**src/rtl/mem_dma.sv**
```systemverilog
// Single-channel memory-to-memory DMA that sits between a CPU port and a memory bank.
// Optional fill mode (constant pattern writes) is enabled by defining DMA_FILL_EN.
`ifndef DATA_WORD_SIZE
`define DATA_WORD_SIZE 8
`endif
`ifndef DATA_ADDR_SIZE
`define DATA_ADDR_SIZE 8
`endif

module mem_dma #(
   parameter int unsigned word_size = `DATA_WORD_SIZE,
   parameter int unsigned addr_size = `DATA_ADDR_SIZE
) (
   input  logic                 clk,
   input  logic                 rst_n,
   input  logic                 start,
   input  logic [addr_size-1:0] src,
   input  logic [addr_size-1:0] dst,
   input  logic [addr_size-1:0] len,
   input  logic                 fill,
   input  logic [word_size-1:0] fill_val,
   output logic                 busy,
   output logic                 done,
   input  logic                 cpu_w_en,
   input  logic [addr_size-1:0] cpu_addr,
   input  logic [word_size-1:0] cpu_d_in,
   output logic                 cpu_stall,
   output logic                 mem_w_en,
   output logic [addr_size-1:0] mem_addr,
   output logic [word_size-1:0] mem_d_in,
   input  logic [word_size-1:0] mem_d_out
);

   typedef enum logic [1:0] {IDLE, READ, WRITE, DONE} state_t;

   state_t               state, state_nxt;
   logic [addr_size-1:0] src_ptr, src_nxt;
   logic [addr_size-1:0] dst_ptr, dst_nxt;
   logic [addr_size-1:0] count, count_nxt;
   logic [word_size-1:0] data_reg, data_nxt;
   logic                 fill_start;
   logic                 fill_mode;
   logic [word_size-1:0] wr_data;

`ifdef DMA_FILL_EN
   logic                 fill_reg;
   logic [word_size-1:0] fill_val_reg;

   // Fill configuration is captured on the same start edge as the pointers
   always_ff @(posedge clk or negedge rst_n) begin
      if (!rst_n) begin
         fill_reg     <= 1'b0;
         fill_val_reg <= '0;
      end else if (state == IDLE && start) begin
         fill_reg     <= fill;
         fill_val_reg <= fill_val;
      end
   end

   assign fill_start = fill;
   assign fill_mode  = fill_reg;
   assign wr_data    = fill_reg ? fill_val_reg : data_reg;
`else
   logic fill_unused;

   assign fill_unused = ^{fill, fill_val};
   assign fill_start  = 1'b0;
   assign fill_mode   = 1'b0;
   assign wr_data     = data_reg;
`endif

   assign cpu_stall = busy;

   always_ff @(posedge clk or negedge rst_n) begin
      if (!rst_n) begin
         state    <= IDLE;
         src_ptr  <= '0;
         dst_ptr  <= '0;
         count    <= '0;
         data_reg <= '0;
         busy     <= 1'b0;
         done     <= 1'b0;
      end else begin
         state    <= state_nxt;
         src_ptr  <= src_nxt;
         dst_ptr  <= dst_nxt;
         count    <= count_nxt;
         data_reg <= data_nxt;
         busy     <= (state_nxt == READ) || (state_nxt == WRITE);
         done     <= (state_nxt == DONE);
      end
   end

   // Memory port belongs to the CPU except while a transfer is moving data
   always_comb begin
      state_nxt = state;
      src_nxt   = src_ptr;
      dst_nxt   = dst_ptr;
      count_nxt = count;
      data_nxt  = data_reg;
      mem_w_en  = cpu_w_en;
      mem_addr  = cpu_addr;
      mem_d_in  = cpu_d_in;
      case (state)
         IDLE: begin
            if (start) begin
               src_nxt   = src;
               dst_nxt   = dst;
               count_nxt = len;
               if (len == '0)      state_nxt = DONE;
               else if (fill_start) state_nxt = WRITE;
               else                 state_nxt = READ;
            end
         end
         READ: begin
            mem_w_en  = 1'b0;
            mem_addr  = src_ptr;
            data_nxt  = mem_d_out;
            state_nxt = WRITE;
         end
         WRITE: begin
            mem_w_en  = 1'b1;
            mem_addr  = dst_ptr;
            mem_d_in  = wr_data;
            src_nxt   = src_ptr + addr_size'(1);
            dst_nxt   = dst_ptr + addr_size'(1);
            count_nxt = count - addr_size'(1);
            if (count == addr_size'(1)) state_nxt = DONE;
            else if (fill_mode)         state_nxt = WRITE;
            else                        state_nxt = READ;
         end
         DONE: begin
            state_nxt = IDLE;
         end
         default: begin
            state_nxt = IDLE;
         end
      endcase
   end

endmodule

```
**config.mk**
```make
export PLATFORM = ihp-sg13g2
export DESIGN_NAME = mem_dma
export DESIGN_NICKNAME = d
export VERILOG_FILES = /design/src/rtl/mem_dma.sv
export SDC_FILE = /design/constraint.sdc
export NUM_CORES = 1
export LEC_CHECK = 0
export ABC_AREA = 1
export BUFFER_PORTS_ARGS = -buffer_cell sg13g2_buf_2
export CAP_MARGIN = 20
export CORE_ASPECT_RATIO = 1.2
export CORE_MARGIN = 25
export CORE_UTILIZATION = 40
export DETAILED_ROUTE_END_ITERATION = 10
export GPL_TIMING_DRIVEN = 0
export HOLD_SLACK_MARGIN = 0.03
export PLACE_DENSITY = 0.66
export SLEW_MARGIN = 20
export SYNTH_ARGS = -nofsm -noshare
export SYNTH_HDL_FRONTEND = slang
export SYNTH_SLANG_ARGS = --single-unit
export TNS_END_PERCENT = 30
```
**constraint.sdc**
```tcl
create_clock -name clk -period 1 [get_ports clk]
set_clock_uncertainty 0.05 [all_clocks]
set_input_delay 0.1 -clock clk [delete_from_list [all_inputs] [get_ports clk]]
set_output_delay 0.1 -clock clk [all_outputs]
set_load 0.01 [all_outputs]
```
==> flow_summary_export.csv, run 1 <==
group,metric,value,unit
routing,wl_metal4,668,um
clocking,clk_transition_reported_paths,0.05,ns
final_layout,fill_cells,456,
timing,worst-slew-pin-transition,0.251,ns
routing,route.vias.total,2245,
logic_synthesis,sequential_fraction_of_the_synthesis_area,47.1,%
logic_synthesis,area_share_of_the_leading_cell_type_in_the_synthesized_netlist,47.1,%
critical_path,critical-path-top-cell-by-count,"buf_16",
timing,slew_headroom,90.0,%
worst_hold_path,worst_hold_path_type,"input pin to flop",
worst_hold_path,holdPathEnd,"count[5]",
worst_hold_path,hold_depth,3,
global_routing,globalRouteOverflowTotal,0,
critical_path,timing_worst_setup_path_type,"flop to primary output",
routing,routed_wl,11100,um
logic_synthesis,yosys_register_bits,36,
routing,dr_wl_metal3,4690,um
critical_path,path_max_fanout,7,
logic_synthesis,synthesis.yosys.warnings,1,
logic_synthesis,mappedNetlistArea,3740,sq um
die,die_h,156,um
final_layout,antennaDiodeCount,0,
power,total_leakage_power,256,nW
critical_path,startpoint_of_the_most_critical_register_to_register_path,"state[1]",
clocking,number_of_buffers_created_by_cts,9,
routing,drtIter0Drc,124,
run_status,status,"finished with violations",
clocking,cts_tree,"done",
clocking,cts_root_buf,"buf_4",
die,n_tap_cell,0,
place,place.detailed.instances,332,
final_layout,area_delta_synth_final,51.1,%
timing,final_setup_margin,-0.283,ns
logic_synthesis,syn_inst,244,
critical_path,critical-path-max-stage-delay,0.21,ns
routing,post_drt_wl_per_cell,28.7,um
routing,postRouteAntennaNets,0,
critical_path,critical_path.startpoint_type,"flop",
timing,final_setup_violation_count,41,
final_layout,finish.net_count,446,
clocking,ctsHtreeMaxLevel,3,
routing,avgViaCountPerCell,5.80,
critical_path,timing.critical_path.arrival,1.13,ns
logic_synthesis,netlist.top_cell.by_area,"dfrbpq_1",
timing,final_period_utilization,128,%
routing,routedLengthmetal2,5750,um
critical_path,worst_path_max_delay_cell,"dfrbpq_2",
timing,rsz0062_at_grt,"yes",
global_routing,grt_pass1_wl,16600,um
timing,clock.fmax,779,MHz
routing,drt_drc_violations_left,0,
critical_path,crit_path_end_kind,"primary output",
timing,final.min_clock_period,1.28,ns
clocking,ctsLongestPathBuffers,2,
die,dieArea,21600,sq um
die,core-area,8960,sq um
worst_hold_path,min_from,"len[5]",
logic_synthesis,synthTopCellsByArea,"dfrbpq_1, mux2_1, nand2_1, a22oi_1, o21ai_1",
power,power.ir.vdd_worst,7.77,mV
critical_path,r2r_setup_slack,-0.20,ns
timing,maxSlewViolCount,0,
timing,final-hold-violation-count,0,
routing,drt_pass1_iterations,4,
power,power_density,1070,nW/um^2
run_status,violations,"setup timing",
global_routing,first_global_vias,2348,
clocking,tritoncts_num_sinks,36,
place,routabilityCongestion,0.519,
die,rows,27,
global_routing,grt_use_total,7.11,%
critical_path,worst-r2r-cell-count,10,
final_layout,drive_gt1_share,33.3,%
critical_path,worstPathCellList,"inv_2, nor2_2, buf_8, buf_16, buf_16, buf_16, mux2_1, buf_2",
die,pin_count,81,
logic_synthesis,synth.avg_cell_area,15.3,sq um
flow_run,drv_cap,0,
place,io_buffers,71,
logic_synthesis,synth.distinct_cells,27,
final_layout,final-instance-count-excl-fill,387,
logic_synthesis,postSynthNetCount,305,
die,die_w,138,um
logic_synthesis,synth_flop_type,"dfrbpq_1",
place,half_perimeter_wire_length_after_detailed_placement,7960,um
critical_path,timing.critical_path.required,0.85,ns
global_routing,grt_max_degree,9,
critical_path,r2r-end,"busy",
die,initial_utilization,41.7,%
routing,topRoutingLayerUsed,"Metal4",
timing,max_fanout_violation_count,0,
clocking,insertion_delay,0.23,ns
global_routing,antenna_found_initial,0,
place,pre_cts_ws,-0.564,ns
[metrics by stage]
| stage | TNS [ns] | power [mW] | hold WS [ns] | area, sq um | util [%] |
|---|---|---|---|---|---|
| 2_1_floorplan | 0 | 4.10 | 0.147 | 3740 | - |
| 3_3_place_gp | -4.17 | 4.70 | 0.235 | 4390 | 48.9 |
| 3_5_place_dp | -17.69 | 4.79 | 0.236 | 4510 | 50.3 |
| 4_1_cts | -6.15 | 5.94 | 0.0306 | 5560 | 62.0 |
| 5_1_grt | -10.09 | 6.38 | 0.0494 | 5650 | 63.0 |
| 6_report | -6.93 | 6.03 | 0.0546 | 5650 | 63.0 |
[cells in the mapped netlist (2+ instances only)]
master     n
mux2_1    16
a21oi_1   12
inv_2      2
nor2_2     6
nor2b_1    8
o21ai_1   18
nand4_1    3
buf_2      5
nor3_1     4
nor4_1     3
nand3b_1   3
dfrbpq_1  36
nor2_1    21
xnor2_1    2
a22oi_1   17
a21o_1     2
nand3_1   13
nand2b_1   5
nand2_1   30
a221oi_1   3
inv_1     27
buf_4      3
[logic make-up (layout without fill, tap and decap cells)]
logic type	count (synthesis)	count (layout)	share of synthesized area, %
simple gates	99	99	22.7
compound gates	52	52	14.0
buf+inv	39	182	7.52
flops	36	36	47.1
mux	16	16	7.76
xor+xnor	2	2	0.776
[cell usage in the layout (no fill, tap or decap), types with 2 or more instances in the layout]
cell and count:
dfrbpq_1 35, buf_8 10, buf_2 77, xnor2_1 2, nand3b_1 3, a21oi_1 11, nand2b_1 5, nand2_1 29
nor2b_2 2, nor4_1 3, o21ai_1 18, nor3_1 4, nor2b_1 6, a221oi_1 3, mux2_1 16, nand2_2 2
nand4_1 3, a21o_1 2, buf_1 21, inv_1 28, dlygate4sd3_1 21, nor2_1 17, nor2_2 10, nand3_1 13
a22oi_1 17, buf_4 12, buf_16 8, inv_2 4
[how the worst max path moves through the flow]
stage / from / to / slack [ns] / depth (start not counted)
2_1_floorplan: state[1] / mem_d_in[2] / 0.07 / 5
3_3_place_gp: state[1] / mem_d_in[2] / -0.18 / 6
3_5_place_dp: state[1] / mem_d_in[5] / -0.56 / 8
4_1_cts: state[1] / mem_d_in[5] / -0.28 / 8
5_1_grt: state[1] / mem_addr[2] / -0.36 / 9
6_report: state[1] / mem_d_in[5] / -0.28 / 8
[area by class of cell]
cell class	count	area [sq um]	area share (%)
clock inverter	4	21.8	0.385
multi-input combinational	169	1730	30.6
buffer	10	256	4.53
clock buffer	9	131	2.31
inverter	29	171	3.02
sequential	36	1770	31.2
timing repair buffer	130	1580	28.0
[repair_timing]
item                                    in CTS  in global routing
resized for setup                           63                  6
setup buffers                               18                  3
endpoints found under the setup margin      51                 47
pin swaps                                    8                  6
hold buffers                                18                  3
hold endpoints to repair                    18                  3
[where the power goes]
| part | switching, mW | internal (mW) |
|---|---|---|
| combinational | 1.10 | 1.25 |
| sequential | 0.282 | 2.69 |
| clock | 0.362 | 0.342 |
[metal layers]
layer / track usage, % / vias to the layer above
Metal1: - / 1151
Metal5: 0 / -
Metal3: 10.7 / 89
Metal4: 0 / 0
Metal2: 18.8 / 1005
[critical path: cells and delay by family, from the launching register on]
kind | cells | cell delay (ns)
buffers and inverters | 6 | 0.44
flip-flops | 1 | 0.21
multiplexers | 1 | 0.15
AND/OR/NAND/NOR | 1 | 0.10
No activity file was read; power rests on OpenSTA's default activity.
==> inputs of run 2 (changes only) <==
--- a/config.mk
+++ b/config.mk
@@ -5,7 +5,6 @@
 export SDC_FILE = /design/constraint.sdc
 export NUM_CORES = 1
 export LEC_CHECK = 0
-export ABC_AREA = 1
 export BUFFER_PORTS_ARGS = -buffer_cell sg13g2_buf_2
 export CAP_MARGIN = 20
 export CORE_ASPECT_RATIO = 1.2
@@ -14,7 +13,6 @@
 export DETAILED_ROUTE_END_ITERATION = 10
 export GPL_TIMING_DRIVEN = 0
 export HOLD_SLACK_MARGIN = 0.03
-export PLACE_DENSITY = 0.66
 export SLEW_MARGIN = 20
 export SYNTH_ARGS = -nofsm -noshare
 export SYNTH_HDL_FRONTEND = slang
==> run 2 against run 1 <==
  * The run still ends with setup timing unresolved
  * Register-to-register slack improved by 0.06 ns
  * Die area increased by 10%
  * Critical path depth decreased by 2
  * Count of clock-buffer cells in the layout unchanged
  * Clock power about the same
  * Critical path type unchanged
  * Highest routed layer is now Metal5
==> flow_summary_export.csv, run 2 <==
group,metric,value,unit
run_status,status,"finished with violations",
run_status,violations,"setup timing",
die,die_w,145,um
place,io_buffers,70,
critical_path,critical_path.startpoint_type,"flop",
final_layout,fill_cells,525,
routing,drt_drc_violations_left,0,
global_routing,antenna_found_initial,0,
routing,postRouteAntennaNets,0,
critical_path,timing_worst_setup_path_type,"flop to primary output",
logic_synthesis,synth_top_cells_by_count,"o21ai_1, dfrbpq_1, mux2_1, a21oi_1, nor2_1",
flow_run,drv_cap,0,
timing,maxSlewViolCount,0,
critical_path,timing.critical_path.arrival,1.10,ns
logic_synthesis,synth_flop_type,"dfrbpq_1",
routing,avgViaCountPerCell,6.38,
logic_synthesis,synthTopCellsByArea,"dfrbpq_1, mux2_1, o21ai_1, a21oi_1, a22oi_1",
global_routing,first_global_vias,2631,
clocking,tritoncts_num_sinks,36,
global_routing,grt_pass1_wl,18800,um
critical_path,startpoint_of_the_most_critical_register_to_register_path,"state[1]",
critical_path,worst_path_max_delay_cell,"dfrbpq_2",
clocking,cts_tree,"done",
die,pin_count,81,
logic_synthesis,yosys_register_bits,36,
critical_path,timing.critical_path.required,0.85,ns
place,detailed_place.area,5140,sq um
final_layout,area_delta_synth_final,46.5,%
die,core-area,10300,sq um
power,total_power,3.27,mW
logic_synthesis,area_share_of_the_leading_cell_type_in_the_synthesized_netlist,40.8,%
logic_synthesis,synth.most_common_cell,"o21ai_1",
timing,final_setup_violation_count,45,
final_layout,final_common_cell,"buf_2",
final_layout,multiInputGateArea,2290,sq um
final_layout,antennaDiodeCount,0,
worst_hold_path,min_from,"len[6]",
critical_path,critical-path-top-cell-by-count,"buf_2",
critical_path,critical-path-max-stage-delay,0.24,ns
timing,final_period_utilization,125,%
place,place.detailed.instances,375,
critical_path,critical_path.n_buffers_inverters,3,
die,dieArea,23700,sq um
power,power_density,517,nW/um^2
place,pre_cts_ws,-0.415,ns
global_routing,globalRouteOverflowTotal,0,
logic_synthesis,synthesis.yosys.warnings,1,
power,total_leakage_power,310,nW
logic_synthesis,syn_inst,280,
timing,final-hold-violation-count,0,
critical_path,path_max_fanout,8,
global_routing,grt_use_total,7.31,%
global_routing,grt_max_degree,9,
worst_hold_path,hold_depth,3,
routing,route.vias.total,2643,
critical_path,crit_path_end_kind,"primary output",
critical_path,r2r_setup_slack,-0.14,ns
logic_synthesis,sequential_fraction_of_the_synthesis_area,40.8,%
timing,rsz0062_at_grt,"yes",
timing,worst-slew-pin-transition,0.490,ns
critical_path,r2r-end,"count[3]",
die,rows,29,
logic_synthesis,mappedNetlistArea,4320,sq um
clocking,ctsHtreeMaxLevel,3,
timing,final.min_clock_period,1.25,ns
final_layout,finish.net_count,473,
clocking,clk_transition_reported_paths,0.05,ns
critical_path,crit_family,"buffers and inverters",
worst_hold_path,holdPathEnd,"count[6]",
clocking,number_of_buffers_created_by_cts,9,
clocking,ctsLongestPathBuffers,2,
worst_hold_path,worst_hold_path_type,"input pin to flop",
timing,final_setup_margin,-0.246,ns
timing,slew_headroom,80.4,%
routing,routed_wl,13000,um
timing,max_fanout_violation_count,0,
place,half_perimeter_wire_length_after_detailed_placement,9390,um
final_layout,final_design_area_no_fill,6330,sq um
clocking,insertion_delay,0.23,ns
place,routabilityCongestion,0.558,
logic_synthesis,synth.avg_cell_area,15.4,sq um
die,die_h,164,um
final_layout,final-instance-count-excl-fill,414,
critical_path,worstPathCellList,"buf_2, buf_8, mux2_1, nor2_1, a21oi_1, buf_2",
routing,post_drt_wl_per_cell,31.3,um
die,n_tap_cell,0,
routing,drt_pass1_iterations,4,
clocking,cts_root_buf,"buf_4",
final_layout,area_of_all_sequential_standard_cells,1770,sq um
timing,fin_setup_tns,-5.17,ns
final_layout,drive_gt1_share,34.5,%
critical_path,worst-r2r-cell-count,5,
routing,drtIter0Drc,281,
timing,clock.fmax,803,MHz
die,initial_utilization,41.9,%
logic_synthesis,postSynthNetCount,341,
final_layout,final_cell_mix,"buf_2, o21ai_1, dfrbpq_1",
power,power.ir.vdd_worst,4.67,mV
logic_synthesis,netlist.top_cell.by_area,"dfrbpq_1",
logic_synthesis,synth.distinct_cells,32,
## run 2: worst max path at each step
stage / cells past startpoint / end / from
5_1_grt: 6 / mem_d_in[7] / state[1]
3_5_place_dp: 8 / mem_addr[4] / state[0]
2_1_floorplan: 4 / src_ptr[7] / src_ptr[0]
6_report: 6 / mem_addr[5] / state[0]
3_3_place_gp: 5 / mem_d_in[5] / state[1]
4_1_cts: 9 / mem_addr[5] / state[0]
## run 2: repair_timing
action / in CTS / in global routing
endpoints found under the hold margin: 15 / 1
hold buffers: 15 / 1
pin swaps: 19 / 10
setup buffers: 10 / 2
gates resized for setup: 75 / 19
setup endpoints to repair: 52 / 50
gates cloned: 0 / 0
## run 2: area by class of cell
| type | count | area share (%) |
|---|---|---|
| plain buffers | 19 | 7.14 |
| clock buffers | 9 | 2.06 |
| clock inverters | 4 | 0.344 |
| inverters | 15 | 1.38 |
| multi-input cells | 209 | 36.1 |
| flip-flops and latches | 36 | 27.9 |
| repair buffers | 122 | 25.0 |
## run 2: per-stage QoR
step / utilization, % / hold slack (ns)
final: 61.4 / 0.0574
after global routing: 61.4 / 0.0380
after CTS: 60.3 / 0.0350
after detailed placement: 49.8 / 0.230
after global placement: 48.1 / 0.230
after floorplan: - / 0.147
## run 2: power breakdown
part           internal, mW  switching, mW
clock network         0.342          0.359
registers              2.05          0.113
logic                 0.226          0.178
total                  2.62          0.650
## run 2: kinds of logic after synthesis
logic type / count (synthesis) / share of synthesized area [%]
simple gates: 99 / 21.4
compound gates: 86 / 19.8
flops: 36 / 40.8
buf+inv: 35 / 7.94
mux: 24 / 10.1
## run 2: worst register-to-register path, stage by stage, from the launching register on
cell,delay [ns]
dfrbpq_2,0.21
buf_2,0.09
o21ai_1,0.39
inv_4,0.14
o21ai_1,0.07
a22oi_1,0.06
## run 2: metal layers
metal	routed length, um	up-vias	part of all wire, %	GRT usage (%)
Metal1	-	1307	-	-
Metal2	6850	1237	53	19.4
Metal3	5290	97	41	10.7
Metal4	799	2	6.2	0.294
Metal5	19	-	0.15	0
==> inputs of run 3 (changes only) <==
--- a/config.mk
+++ b/config.mk
@@ -5,14 +5,17 @@
 export SDC_FILE = /design/constraint.sdc
 export NUM_CORES = 1
 export LEC_CHECK = 0
+export ABC_AREA = 1
 export BUFFER_PORTS_ARGS = -buffer_cell sg13g2_buf_2
 export CAP_MARGIN = 20
 export CORE_ASPECT_RATIO = 1.2
 export CORE_MARGIN = 25
-export CORE_UTILIZATION = 40
+export CORE_UTILIZATION = 51
 export DETAILED_ROUTE_END_ITERATION = 10
 export GPL_TIMING_DRIVEN = 0
 export HOLD_SLACK_MARGIN = 0.03
+export MAX_ROUTING_LAYER = Metal4
+export PLACE_DENSITY = 0.81
 export SLEW_MARGIN = 20
 export SYNTH_ARGS = -nofsm -noshare
 export SYNTH_HDL_FRONTEND = slang
==> run 3 against run 2 <==
  * The run still ends with setup timing unresolved
  * Critical path depth rose by 3
  * Register-to-register slack got worse by 0.09 ns
  * Sequential share of layout area increased by 4.1 points
  * Utilization grew 17 points
  * Worst setup slack got worse by 0.045 ns
  * Die area decreased by 22%
  * Final cell count fell by 7.5%
  * Final area down 13%
  * First-iteration DRC count is 31% lower
  * Critical path type unchanged
  * Power up 85%
==> flow_summary_export.csv, run 3 (synthesis results as in run 1) <==
group,metric,value,unit
global_routing,grt_max_degree,9,
routing,postRouteAntennaNets,0,
clocking,number_of_buffers_created_by_cts,9,
routing,routed_wl,11700,um
place,pre_cts_ws,-0.522,ns
critical_path,worst-r2r-cell-count,10,
routing,drt_drc_violations_left,0,
place,detailed_place.area,4510,sq um
power,net_switching_power_figure,1.85,mW
global_routing,globalRouteOverflowTotal,0,
run_status,status,"finished with violations",
clocking,clk_transition_reported_paths,0.05,ns
global_routing,grt_pass1_wl,17400,um
power,power.share.sequential,49.4,%
timing,worst-slew-pin-transition,0.255,ns
timing,maxSlewViolCount,0,
die,die_h,144,um
timing,fin_setup_tns,-7.43,ns
global_routing,antenna_found_initial,0,
flow_run,drv_cap,0,
timing,final-hold-violation-count,0,
routing,drtIter0Drc,193,
timing,slew_headroom,89.8,%
power,power.ir.vdd_worst,10.7,mV
die,dieArea,18400,sq um
routing,route.vias.total,2425,
final_layout,final-instance-count-excl-fill,383,
run_status,violations,"setup timing",
timing,max_fanout_violation_count,0,
critical_path,timing.critical_path.required,0.85,ns
final_layout,area_delta_synth_final,47.1,%
routing,avgViaCountPerCell,6.33,
final_layout,final_core_utilization,78.5,%
worst_hold_path,holdPathEnd,"dst_ptr[6]",
critical_path,r2r_setup_slack,-0.23,ns
place,io_buffers,71,
timing,final_setup_violation_count,45,
power,power_frac_clock,11.7,%
die,core-area,7010,sq um
clocking,cts_tree,"done",
global_routing,grt_use_total,12.4,%
global_routing,first_global_vias,2360,
place,place.detailed.instances,332,
critical_path,timing_worst_setup_path_type,"flop to primary output",
routing,post_drt_wl_per_cell,30.6,um
critical_path,r2r-end,"busy",
final_layout,finish.net_count,442,
critical_path,path_max_fanout,6,
final_layout,antennaDiodeCount,0,
die,rows,24,
final_layout,final_cell_mix,"buf_2, dfrbpq_1, nand2_1",
die,die_w,128,um
die,n_tap_cell,0,
timing,final_setup_margin,-0.291,ns
final_layout,final_design_area_no_fill,5500,sq um
worst_hold_path,hold_depth,3,
timing,clock.fmax,775,MHz
critical_path,timing.critical_path.arrival,1.14,ns
clocking,ctsLongestPathBuffers,2,
timing,final_period_utilization,129,%
timing,final.min_clock_period,1.29,ns
critical_path,crit_path_end_kind,"primary output",
critical_path,startpoint_of_the_most_critical_register_to_register_path,"state[1]",
power,total_leakage_power,153,nW
power,sw_frac_of_total,30.5,%
clocking,cts_root_buf,"buf_4",
timing,whs,0.0408,ns
power,p_int,4.21,mW
clocking,insertion_delay,0.23,ns
place,routabilityCongestion,0.666,
power,power.share.combinational,39.0,%
final_layout,drive_gt1_share,33.4,%
power,total_power,6.06,mW
critical_path,critical_path.startpoint_type,"flop",
routing,drt_pass1_iterations,4,
die,initial_utilization,53.4,%
die,pin_count,81,
final_layout,final_common_cell,"buf_2",
clocking,tritoncts_num_sinks,36,
clocking,ctsHtreeMaxLevel,3,
place,half_perimeter_wire_length_after_detailed_placement,7740,um
timing,rsz0062_at_grt,"yes",
worst_hold_path,worst_hold_path_type,"input pin to flop",
worst_hold_path,min_from,"dst[6]",
power,power_density,1100,nW/um^2
-- run 3: cell types whose count changed in the layout (fill, tap and decap cells not counted), moves of 7 or more --
cell / before / now
mux2_1: 24 / 16
nand2_1: 17 / 29
inv_1: 18 / 27
buf_1: 17 / 25
o21ai_1: 38 / 18
a21oi_1: 18 / 10
buf_8: 15 / 8
-- run 3: layout make-up --
class | instances | area, sq um
Fill cell | 254 | 1510
Inverter | 29 | 169
Multi-Input combinational cell | 169 | 1730
Clock inverter | 4 | 21.8
Sequential cell | 36 | 1770
Buffer | 10 | 247
Clock buffer | 9 | 131
Timing Repair Buffer | 126 | 1440
-- run 3: power groups by stage --
stage / logic (mW) / registers (mW) / clock network [mW]
final: 2.36 / 2.99 / 0.708
after global routing: 2.56 / 3.04 / 0.763
after floorplan: 1.19 / 2.90 / 0
after global placement: 1.71 / 2.96 / 0
after detailed placement: 1.80 / 2.98 / 0
after CTS: 2.24 / 2.96 / 0.700
-- run 3: worst max-delay path by stage --
| stage | startpoint | to | slack (ns) | cells past startpoint |
|---|---|---|---|---|
| 2_1_floorplan | state[1] | mem_d_in[2] | 0.07 | 5 |
| 3_3_place_gp | state[1] | mem_d_in[5] | -0.16 | 6 |
| 3_5_place_dp | state[1] | mem_d_in[5] | -0.52 | 8 |
| 4_1_cts | state[1] | mem_addr[3] | -0.29 | 9 |
| 5_1_grt | state[1] | mem_addr[3] | -0.37 | 9 |
| 6_report | state[1] | mem_addr[3] | -0.29 | 9 |
-- run 3: worst max-delay path: stages (launching register included) --
cell and delay, ns:
dfrbpq_2 0.21, inv_2 0.04, nor2_2 0.10, inv_2 0.06, buf_8 0.08, buf_16 0.07, buf_16 0.07, buf_16 0.07
o21ai_1 0.10, buf_2 0.12
-- run 3: layer usage --
layer   vias up  wire length [um]  global-route usage, %
Metal2     1110              6290                   25.0
Metal1     1143                 -                      -
Metal5        -                 0                      -
Metal3      172              4300                   11.1
Metal4        0              1140                   1.48
-- run 3: timing repair --
action                                 in CTS  in global routing
pin swaps                                   7                  4
setup buffers                              20                  3
setup endpoints to repair                  51                 50
endpoints found under the hold margin      16                  0
hold buffers                               16                  0
resized for setup                          55                 10
